$ cat config.mk
export PLATFORM = asap7
export DESIGN_NAME = arith_core_32
export DESIGN_NICKNAME = d
export VERILOG_FILES = /design/src/rtl/arith_core_32_pkg.sv /design/src/rtl/arith_seq_ctrl.sv /design/src/rtl/arith_core_32.sv
export SDC_FILE = /design/constraint.sdc
export NUM_CORES = 1
export LEC_CHECK = 0
export BUFFER_PORTS_ARGS = -buffer_cell BUFx4_ASAP7_75t_R
export CAP_MARGIN = 0
export CORE_AREA = 2.5 2.5 25.7 31.7
export CORNER = TC
export CTS_CLUSTER_SIZE = 24
export DETAILED_ROUTE_END_ITERATION = 10
export DIE_AREA = 0 0 28.2 34.2
export HOLD_SLACK_MARGIN = 12.0
export PLACE_DENSITY_LB_ADDON = 0.05
export SETUP_SLACK_MARGIN = 5.0
export SLEW_MARGIN = 20
export SYNTH_ARGS = -nofsm -noshare
export SYNTH_HDL_FRONTEND = slang
export SYNTH_SLANG_ARGS = --single-unit
$ cat constraint.sdc
# times in ps, capacitances in fF
create_clock -name clk -period 1650 [get_ports clk]
set_input_delay 495 -clock clk [delete_from_list [all_inputs] [get_ports clk]]
set_output_delay 495 -clock clk [all_outputs]
set_load 1 [all_outputs]
$ cat src/rtl/arith_core_32_pkg.sv
// Shared constants and the engine state type for the arith_core_32 block.
package arith_core_32_pkg;

   localparam int WIDTH = 32;
   localparam int ITERS = 32;
   localparam int CNT_W = $clog2(ITERS);

   typedef enum logic [1:0] {IDLE, BUSY, DONE} state_t;

endpackage

$ cat src/rtl/arith_seq_ctrl.sv
// IDLE/BUSY/DONE sequencer shared by the multiply and divide engines.
// A stepping engine advances only when ena is high (valid); DONE is sticky until rst.
module arith_seq_ctrl
   import arith_core_32_pkg::*;
(
   input  logic   clk,
   input  logic   rst,
   input  logic   ena,
   output state_t state,
   output logic   dne,
   output logic   step,
   output logic   last
);

   logic [CNT_W-1:0] cnt;

   assign step = (state == BUSY) && ena;
   assign last = step && (cnt == CNT_W'(ITERS - 1));

   always_ff @(posedge clk) begin
      if (rst) begin
         state <= IDLE;
         cnt   <= '0;
         dne   <= 1'b0;
      end else begin
         unique case (state)
            IDLE: begin
               if (ena) begin
                  state <= BUSY;
                  cnt   <= '0;
               end
            end
            BUSY: begin
               if (last) begin
                  state <= DONE;
                  dne   <= 1'b1;
               end else if (step) begin
                  cnt <= cnt + 1'b1;
               end
            end
            default: ;
         endcase
      end
   end

endmodule

$ cat src/rtl/arith_core_32.sv
// Combinational adder plus sequential shift-add multiplier and restoring divider.
// Each engine captures operands on its first enabled edge and iterates once per enabled edge.
module arith_core_32 #(
   parameter int WIDTH = arith_core_32_pkg::WIDTH
) (
   input  logic               clk,
   input  logic               rst,
   input  logic [WIDTH-1:0]   a,
   input  logic [WIDTH-1:0]   b,
   input  logic               c_in,
   input  logic               mul_ena,
   input  logic               div_ena,
   output logic [WIDTH-1:0]   s,
   output logic               c_out,
   output logic [2*WIDTH-1:0] p,
   output logic               mul_dne,
   output logic [WIDTH-1:0]   q,
   output logic [WIDTH-1:0]   r,
   output logic               div_dne
);
   import arith_core_32_pkg::*;

   assign {c_out, s} = {1'b0, a} + {1'b0, b} + {{WIDTH{1'b0}}, c_in};

   state_t mul_state, div_state;
   logic   mul_step, mul_last, div_step, div_last;

   arith_seq_ctrl u_mul_ctrl (
      .clk(clk), .rst(rst), .ena(mul_ena),
      .state(mul_state), .dne(mul_dne), .step(mul_step), .last(mul_last)
   );

   arith_seq_ctrl u_div_ctrl (
      .clk(clk), .rst(rst), .ena(div_ena),
      .state(div_state), .dne(div_dne), .step(div_step), .last(div_last)
   );

   // Multiplier: high half accumulates, low half starts as the multiplier and shifts out.
   logic [WIDTH-1:0]   mul_a;
   logic [2*WIDTH-1:0] prod;
   logic [WIDTH:0]     mul_sum;
   logic [2*WIDTH-1:0] mul_next;

   assign mul_sum  = {1'b0, prod[2*WIDTH-1:WIDTH]} + {1'b0, (prod[0] ? mul_a : {WIDTH{1'b0}})};
   assign mul_next = {mul_sum, prod[WIDTH-1:1]};

   always_ff @(posedge clk) begin
      if (rst) begin
         mul_a <= '0;
         prod  <= '0;
         p     <= '0;
      end else if ((mul_state == IDLE) && mul_ena) begin
         mul_a <= a;
         prod  <= {{WIDTH{1'b0}}, b};
      end else if (mul_step) begin
         prod <= mul_next;
         if (mul_last) p <= mul_next;
      end
   end

   // Divider: a zero divisor never borrows, which yields all-ones quotient and r = a.
   logic [WIDTH-1:0] div_b, div_rem, div_quo;
   logic [WIDTH:0]   div_shift, div_trial;
   logic             div_fits;
   logic [WIDTH-1:0] div_rem_next, div_quo_next;

   assign div_shift    = {div_rem, div_quo[WIDTH-1]};
   assign div_trial    = div_shift - {1'b0, div_b};
   assign div_fits     = ~div_trial[WIDTH];
   assign div_rem_next = div_fits ? div_trial[WIDTH-1:0] : div_shift[WIDTH-1:0];
   assign div_quo_next = {div_quo[WIDTH-2:0], div_fits};

   always_ff @(posedge clk) begin
      if (rst) begin
         div_b   <= '0;
         div_rem <= '0;
         div_quo <= '0;
         q       <= '0;
         r       <= '0;
      end else if ((div_state == IDLE) && div_ena) begin
         div_b   <= b;
         div_rem <= '0;
         div_quo <= a;
      end else if (div_step) begin
         div_rem <= div_rem_next;
         div_quo <= div_quo_next;
         if (div_last) begin
            q <= div_quo_next;
            r <= div_rem_next;
         end
      end
   end

endmodule

==> results.cfg, run 1 <==
[status]
status = complete, no violations

[routing]
detail-route-antenna-nets = 0
routed_wl_um = 8170
first_pass_iters = 5
drc = 0
viasPerCell = 8.03
wire_per_inst_um = 2.90
drt_first_iter_violations = 563
num_vias = 22600

[yosys]
yosys_warnings = 1
syn_nets = 2571
synth-seq-cells = 336
synthArstFlopShare_pct = 0
synth_cells = 2498
synthDistinctLibCells = 43
synth_area_um2 = 320
synthFlopType = DFFHQNx1
syn_area_per_cell_um2 = 0.128
seq_area_frac_synth_pct = 30.7

[worst_hold_path]
hold_path_startpoint = prod[13]
min_path_cells = 1
min_to = p[12]
min_path_type = flop to flop

[cts]
cts_made_buffers = 20
cts_setup_buffers = 0
cts.clk_slew.worst_paths_ps = 18
cts_root_buf = BUFx8
clk-insertion-delay-late_ps = 95
cts.repair.resized = 0
ctsHoldBuffers = 0
clock-sinks = 336
cts_buffer_depth = 3
cts_tree = built
htree_levels = 1

[sta]
fin_crit_sh_pct = 85.3
setup_viol = 0
worst_pin_slew_ps = 237
fin_skew_ps = 11.6
hold_viol = 0
slew-limit-headroom_pct = 26.0
setup_tns_ps = 0
fin_crit_ps = 1408
fin_hold_ws_ps = 51.4
drv_slew = 0
rsz0062_at_grt = false
fmax_mhz = 710

[worst_setup_path]
critPathKind = primary input to output pin
critPathLaunchType = primary input
worst-r2r-cell-count = 11
rr_startpoint = div_quo[31]
r2r_slack_ps = 1091
cpPeakStageDelay_ps = 42
cp.arrival_ps = 913
cp.required_ps = 1155
crit_chain = BUFx4, FAx1, INVx1, FAx1, INVx1, MAJx2, MAJx2, AO221x1, OAI21x1, AO31x2, AO22x1, OA21x2, OAI21x1, XOR2x2, BUFx4
end_kind = output pin
critical-path-slowest-cell = AO221x1
cp_max_fo = 3
reg2reg_to = div_rem[10]

[cells_and_area]
drive_above_1_share_pct = 42.2
layout_common_cells = DFFHQNx1 (333), INVx1 (262), OA211x2 (252)
synthToLayoutAreaGrowth_pct = 8.93
antennaDiodeCount = 0
mostFrequentLayoutCell = DFFHQNx1
layout.nets = 2662

[global_route]
grt_max_degree = 102
grt_overflow = 0
grt_pass1_wl_um = 12100
grt_pass1_vias = 20700
track_usage_pct = 9.81

[power]
total_leakage_power_nw = 323
peakVddDrop_mv = 0.878
power_density_nw_per_um2 = 1930

[placement]
io_buffers = 231
gp_congestion = 0.599
dp_hpwl_um = 6280

[die]
die_x_um = 28.2
io_pins = 232
rows = 107
core_area_um2 = 668
die_y_um = 34.2
die_area_um2 = 964
start_util_pct = 47.9

[run]
maxCapViolCount = 0
logic make-up (layout without fill, tap and decap cells):
| kind of cell | count (synthesis) | after routing | share of synthesized area [%] |
|---|---|---|---|
| AOI/OAI and AO/OA | 731 | 731 | 27.9 |
| buffers and inverters | 448 | 552 | 7.93 |
| DFF | 336 | 336 | 30.7 |
| adders and majority gates | 68 | 68 | 2.88 |
| and+or+nand+nor | 706 | 706 | 20.0 |
| xor gates and xnor gates | 209 | 209 | 10.6 |
synth_stat cells, drive strengths merged (19+ instances only):
master | number | area (um^2)
INV | 265 | 11.6
AO32 | 24 | 2.80
OR2 | 49 | 4.29
OA21 | 58 | 5.92
XOR2 | 83 | 13.3
XNOR2 | 126 | 20.6
BUF | 183 | 13.7
AO21 | 163 | 14.3
AO221 | 27 | 3.94
NAND2 | 229 | 20.0
OAI21 | 25 | 2.92
AND3 | 54 | 4.96
OR3 | 80 | 7.00
AND4 | 19 | 1.94
AOI211 | 79 | 13.8
DFFHQN | 336 | 98.0
NOR2 | 68 | 5.95
OAI22 | 38 | 5.54
AND2 | 174 | 15.3
MAJ | 64 | 8.40
OA211 | 252 | 29.4
AOI21 | 24 | 2.80
critical path, delay by kind of cell:
kind | cells | cell delay (ps)
AO/OA/AOI/OAI | 6 | 170
adder cells (fa/ha/maj) | 4 | 120
buffers and inverters | 4 | 88
XOR/XNOR | 1 | 35
stage by stage:
stage          instance area (um^2)  power, mW  worst slack (ps)  utilization, %  std cells
5_1_grt                         348      0.690               229            52.1       2816
3_5_place_dp                    337      0.474               241            50.5       2777
6_report                        348      0.672               242            52.1       2816
4_1_cts                         347      0.674               240            52.0       2812
2_1_floorplan                   320      0.440               330               -       2498
3_3_place_gp                    337      0.473               243            50.5       2777
registers in the layout, summed over array words and instances (netlist names):
name              cells
u_div_ctrl.state      2
div_quo              32
u_div_ctrl.dne        1
mul_a                32
div_rem              32
prod                 64
u_mul_ctrl.state      2
u_mul_ctrl.cnt        5
div_b                32
u_div_ctrl.cnt        5
r                    32
u_mul_ctrl.dne        1
p                    64
q                    32
metal layers:
| metal | vias up | wire, um | global-route usage [%] |
|---|---|---|---|
| M1 | 8741 | - | - |
| M2 | 12700 | 2990 | 20.6 |
| M3 | 961 | 4140 | 21.1 |
| M4 | 219 | 606 | 2.41 |
| M5 | 0 | 439 | 3.33 |
| M6 | 0 | 0 | 0 |
| M7 | - | 0 | 0 |
power breakdown:
group	internal [mW]	switching, mW	total, mW
logic	0.101	0.0930	0.194
registers	0.254	0.0184	0.273
clock network	0.115	0.0896	0.205
how the worst max path moves through the flow:
stage / to / from / slack [ps] / depth (start not counted)
2_1_floorplan: s[28] / b[0] / 330 / 13
3_3_place_gp: s[28] / b[0] / 243 / 15
3_5_place_dp: s[28] / b[0] / 241 / 15
4_1_cts: s[28] / b[0] / 240 / 15
5_1_grt: s[28] / b[0] / 229 / 15
6_report: s[28] / b[0] / 242 / 15
layout make-up:
type	count	area (um^2)
Tap cell	214	6.24
Timing Repair Buffer	252	26.4
Fill cell	3506	320
Sequential cell	336	98.1
Clock buffer	32	8.91
Inverter	265	11.6
Multi-Input combinational cell	1714	196
Clock inverter	3	0.569
Power figures use the tool's default switching activity.
==> inputs of run 2 (changes only) <==
--- a/config.mk
+++ b/config.mk
@@ -5,7 +5,7 @@
 export SDC_FILE = /design/constraint.sdc
 export NUM_CORES = 1
 export LEC_CHECK = 0
-export BUFFER_PORTS_ARGS = -buffer_cell BUFx4_ASAP7_75t_R
+export BUFFER_PORTS_ARGS = -buffer_cell BUFx2_ASAP7_75t_R
 export CAP_MARGIN = 0
 export CORE_AREA = 2.5 2.5 25.7 31.7
 export CORNER = TC
==> run 2 against run 1 <==
Net effect:
- critical endpoint unchanged
- design area down 2.0%
- sequential cell count unchanged
- first-iteration DRC count down 13%
- die area unchanged
- hold slack better by 0.97 ps
- highest routed layer unchanged
- maximum frequency up 0.46%
- largest cell class unchanged
- largest power group unchanged
- clock-buffer cell count down 3
- sequential share of layout area up 0.57 points
==> results.cfg, run 2 (synthesis results as in run 1) <==
[sta]
hold_viol = 0
fin_crit_ps = 1401
slew-limit-headroom_pct = 35.2
worst_pin_slew_ps = 207
rsz0062_at_grt = false
fin_crit_sh_pct = 84.9
setup_viol = 0
setup_tns_ps = 0
fmax_mhz = 714
fin_skew_ps = 14.2
drv_slew = 0

[status]
status = complete, no violations

[cts]
ctsHoldBuffers = 0
cts.clk_slew.worst_paths_ps = 16
cts_tree = built
cts_root_buf = BUFx8
cts_setup_buffers = 0
clock-sinks = 336
clk-insertion-delay-late_ps = 99
cts.repair.resized = 0
htree_levels = 1
cts_made_buffers = 20
cts_buffer_depth = 3

[routing]
num_vias = 22700
first_pass_iters = 4
wire_per_inst_um = 2.89
drc = 0
viasPerCell = 8.04
routed_wl_um = 8140
drt_first_iter_violations = 487
detail-route-antenna-nets = 0

[cells_and_area]
fin_area_um2 = 341
antennaDiodeCount = 0
multiInputGateArea_um2 = 196
synthToLayoutAreaGrowth_pct = 6.77
layout.nets = 2662
mostFrequentLayoutCell = DFFHQNx1
reg_top3 = p (64), prod (64)
layout_common_cells = DFFHQNx1 (333), INVx1 (262), OA211x2 (252)
drive_above_1_share_pct = 42.3
regArea_um2 = 98.1
fillCellCount = 3477

[global_route]
grt_pass1_vias = 20600
grt_overflow = 0
grt_pass1_wl_um = 12000
track_usage_pct = 9.70
grt_max_degree = 102

[worst_setup_path]
cp_max_fo = 3
end_kind = output pin
cp.required_ps = 1155
critPathKind = primary input to output pin
critPathLaunchType = primary input
cp.arrival_ps = 906

[die]
die_area_um2 = 964
die_y_um = 34.2
core_area_um2 = 668
io_pins = 232
rows = 107
die_x_um = 28.2
start_util_pct = 47.9

[placement]
io_buffers = 231
gp_congestion = 0.593
dpl_cell_area_um2 = 331
dp_hpwl_um = 6180

[power]
power_density_nw_per_um2 = 1930
peakVddDrop_mv = 0.867
total_leakage_power_nw = 306

[run]
maxCapViolCount = 0

[worst_hold_path]
min_path_type = flop to flop
==> run 2: changes by cell type in the layout (fill, tap and decap cells not counted), sizes merged <==
cell / before / now
INV: 267 / 271
BUF: 284 / 281
==> run 2: per-stage QoR <==
| step | setup slack, ps | power (mW) | util [%] | std cells | hold slack (ps) |
|---|---|---|---|---|---|
| floorplan | 330 | 0.440 | - | 2498 | 50.5 |
| global placement | 251 | 0.468 | 49.5 | 2775 | 52.6 |
| detailed placement | 249 | 0.468 | 49.5 | 2775 | 52.6 |
| CTS | 248 | 0.661 | 50.9 | 2811 | 52.1 |
| global route | 230 | 0.677 | 51.1 | 2817 | 53.4 |
| finish | 249 | 0.659 | 51.1 | 2817 | 52.4 |
==> run 2: power breakdown <==
group	leakage (nW)	switching (mW)	internal (mW)
Combinational	217	0.0922	0.0957
Clock	13.5	0.0928	0.105
Sequential	75.1	0.0190	0.254
==> run 2: per-layer routing <==
layer	wire [um]	GRT usage, %
M2	2970	20.0
M3	4130	21.1
M4	593	2.27
M5	440	3.42
M6	0	0
M7	0	0
==> run 2: final timing paths <==
kind | startpoint | endpoint | slack [ps] | cells past startpoint
setup / recovery | b[0] | s[28] | 249 | 15
hold / removal | p[15] | p[15] | 52 | 1
hold reg to reg | p[15] | p[15] | 52 | 1
setup reg to reg | div_quo[31] | div_rem[31] | 1100 | 11
==> run 2: layout make-up <==
cell class	count	area share (%)
clock buffers	29	2.34
well taps	214	1.83
clock inverters	7	0.291
repair buffers	252	5.86
multi-input cells	1714	57.5
inverters	265	3.41
flip-flops and latches	336	28.7
==> run 2: critical path: stages <==
cell and delay, ps:
BUFx2 22, FAx1 25, INVx1 22, FAx1 34
INVx1 17, MAJx2 31, MAJx2 32, AO221x1 42
OAI21x1 22, AO31x2 29, AO22x1 32, OA21x2 30
OAI21x1 14, XOR2x2 36, BUFx2 19
==> inputs of run 3 (changes only) <==
--- a/config.mk
+++ b/config.mk
@@ -5,13 +5,14 @@
 export SDC_FILE = /design/constraint.sdc
 export NUM_CORES = 1
 export LEC_CHECK = 0
+export ABC_AREA = 1
 export BUFFER_PORTS_ARGS = -buffer_cell BUFx2_ASAP7_75t_R
 export CAP_MARGIN = 0
-export CORE_AREA = 2.5 2.5 25.7 31.7
+export CORE_AREA = 2.5 2.5 25.8 31.8
 export CORNER = TC
 export CTS_CLUSTER_SIZE = 24
 export DETAILED_ROUTE_END_ITERATION = 10
-export DIE_AREA = 0 0 28.2 34.2
+export DIE_AREA = 0 0 28.3 34.3
 export HOLD_SLACK_MARGIN = 12.0
 export PLACE_DENSITY_LB_ADDON = 0.05
 export SETUP_SLACK_MARGIN = 5.0
==> constraint.sdc (replaced) <==
# times in ps, capacitances in fF
create_clock -name clk -period 1264 [get_ports clk]
set_input_delay 379.2 -clock clk [delete_from_list [all_inputs] [get_ports clk]]
set_output_delay 379.2 -clock clk [all_outputs]
set_load 1 [all_outputs]
==> run 3 against run 2 <==
Net effect:
- power up 34%
- area after synthesis increased by 0.53%
- register-to-register slack lost 420 ps
- critical path depth is 4 lower
- core utilization grew 0.57 points
==> results.cfg, run 3 <==
[status]
status = complete, no violations

[cells_and_area]
layout.nets = 2954
multiInputGateArea_um2 = 193
drive_above_1_share_pct = 28.0
reg_top3 = p (64), prod (64)
fin_area_um2 = 347
antennaDiodeCount = 0
regArea_um2 = 98.0
fillCellCount = 3671
synthToLayoutAreaGrowth_pct = 7.88
mostFrequentLayoutCell = INVx1
layout_common_cells = INVx1 (457), DFFHQNx1 (335), AOI21x1 (310)

[routing]
detail-route-antenna-nets = 0
route.m4.wl_um = 788
viasPerCell = 7.62
first_pass_iters = 4
num_vias = 23700
drc = 0
drt-m2-wl_um = 3170
drt_first_iter_violations = 405
dr_wl_m3_um = 4250
wire_per_inst_um = 2.77
routed_wl_um = 8600

[worst_setup_path]
rr_startpoint = u_div_ctrl.state[0]
end_kind = output pin
cp.required_ps = 885
critPathLaunchType = primary input
reg2reg_to = u_div_ctrl.dne
r2r_slack_ps = 678
cp_max_fo = 3
cp.arrival_ps = 698
critPathKind = primary input to output pin
worst-r2r-cell-count = 7

[die]
die_x_um = 28.3
rows = 107
io_pins = 232
core_area_um2 = 671
die_area_um2 = 971
start_util_pct = 47.9
die_y_um = 34.3

[yosys]
synth_area_um2 = 321
syn_nets = 2807
synthFlopType = DFFHQNx1
synthTopCellsByArea = DFFHQNx1 (30%), AOI21x1 (11%), AO21x1 (6.7%), XOR2x2 (6.5%), INVx1 (6.3%)
synth_adder_area_share_pct = 0.377
synthArstFlopShare_pct = 0
yosys_warnings = 1
seq_area_frac_synth_pct = 30.5
synth_commonest_cells = INVx1 (461), DFFHQNx1 (336), AOI21x1 (310)
synth_top_area_share_pct = 30.5
synth.largest_area_cell = DFFHQNx1
synth_compound_area_share_pct = 33.5
synth_comb_area_leader = compound AO/OA/AOI/OAI gates
syn_area_per_cell_um2 = 0.117
synth-seq-cells = 336
yosysMostFrequentCell = INVx1
synth_cells = 2734
synth_simple_gate_area_share_pct = 17.8
synth-xor-area-share_pct = 8.54
synthDistinctLibCells = 33

[global_route]
grt_overflow = 0
grt_pass1_vias = 21600
grt_pass1_wl_um = 12700
grt_max_degree = 75
track_usage_pct = 10.3

[power]
peakVddDrop_mv = 1.16
total_leakage_power_nw = 307
power_density_nw_per_um2 = 2550

[placement]
dp_hpwl_um = 6860
io_buffers = 231
dpl_cell_area_um2 = 336
gp_congestion = 0.635

[worst_hold_path]
min_path_type = flop to flop
min_to = q[15]
min_path_cells = 1
hold_path_startpoint = q[15]

[cts]
cts_tree = built
cts_made_buffers = 20
cts_buffer_depth = 3
clk-insertion-delay-late_ps = 96
htree_levels = 1
cts.repair.resized = 0
cts.clk_slew.worst_paths_ps = 19
cts_root_buf = BUFx8
ctsHoldBuffers = 0
clock-sinks = 336
cts_setup_buffers = 0

[sta]
setup_tns_ps = 0
drv_slew = 0
hold_viol = 0
setup_viol = 0
rsz0062_at_grt = false
fin_skew_ps = 11.6
fmax_mhz = 928
fin_crit_ps = 1077
slew-limit-headroom_pct = 29.3
fin_crit_sh_pct = 85.2
worst_pin_slew_ps = 226

[run]
maxCapViolCount = 0
-- run 3: changes by cell type after synthesis, moves of 83 or more --
cell / delta
AOI21x1: +286
OA211x2: -218
INVx1: +198
OAI21x1: +131
NOR2x1: +92
OA21x2: +91
AO21x1: +83
-- run 3: worst max-delay path by stage --
stage	slack, ps	to	depth (start not counted)	startpoint
after global placement	187	s[25]	12	a[0]
after global routing	174	s[25]	12	a[0]
after CTS	184	s[26]	11	a[0]
after floorplan	269	s[25]	10	b[0]
final	187	s[26]	11	a[0]
after detailed placement	184	s[26]	11	a[0]
-- run 3: cell type report --
class / count / share of cell area [%]
flip-flops and latches: 336 / 28.3
repair buffers: 252 / 5.51
well taps: 214 / 1.80
multi-input cells: 1810 / 55.8
inverters: 461 / 5.84
clock inverters: 7 / 0.269
clock buffers: 29 / 2.47
-- run 3: per-layer routing --
metal  vias to the layer above  global-route usage (%)  share of wire (%)
M1                        9220                       -                  -
M2                       13100                    22.4                 37
M3                        1185                    21.6                 49
M4                         187                    3.06                9.2
M5                           2                    2.92                4.5
M6                           0                       0                  0
M7                           -                       0                  0
-- run 3: where the power goes --
part / total, mW / internal [mW] / leakage, nW / switching [mW]
clock network: 0.266 / 0.147 / 14.3 / 0.119
logic: 0.272 / 0.111 / 218 / 0.161
registers: 0.346 / 0.331 / 74.8 / 0.0147
total: 0.884 / 0.589 / 307 / 0.295
-- run 3: critical path, stage by stage --
cell	delay [ps]
BUFx2	22
FAx1	40
INVx1	26
FAx1	44
OAI21x1	27
AO21x1	35
AO21x1	31
NAND2x1	16
NAND2x1	13
XOR2x2	37
BUFx2	21
-- run 3: per-stage QoR --
stage / power [mW] / worst slack (ps) / util (%) / hold WS (ps) / std cells
final: 0.884 / 187 / 51.7 / 52.9 / 3109
after global routing: 0.909 / 174 / 51.7 / 54.5 / 3109
after CTS: 0.888 / 184 / 51.6 / 53.1 / 3105
after global placement: 0.628 / 187 / 50.2 / 52.7 / 3069
after floorplan: 0.585 / 269 / - / 51.4 / 2734
after detailed placement: 0.629 / 184 / 50.2 / 53.2 / 3069
-- run 3: cell families after synthesis --
logic type,Yosys count
flip-flops,336
AO/OA/AOI/OAI,995
buffers and inverters,588
adder cells (fa/ha/maj),7
XOR/XNOR,171
AND/OR/NAND/NOR,637
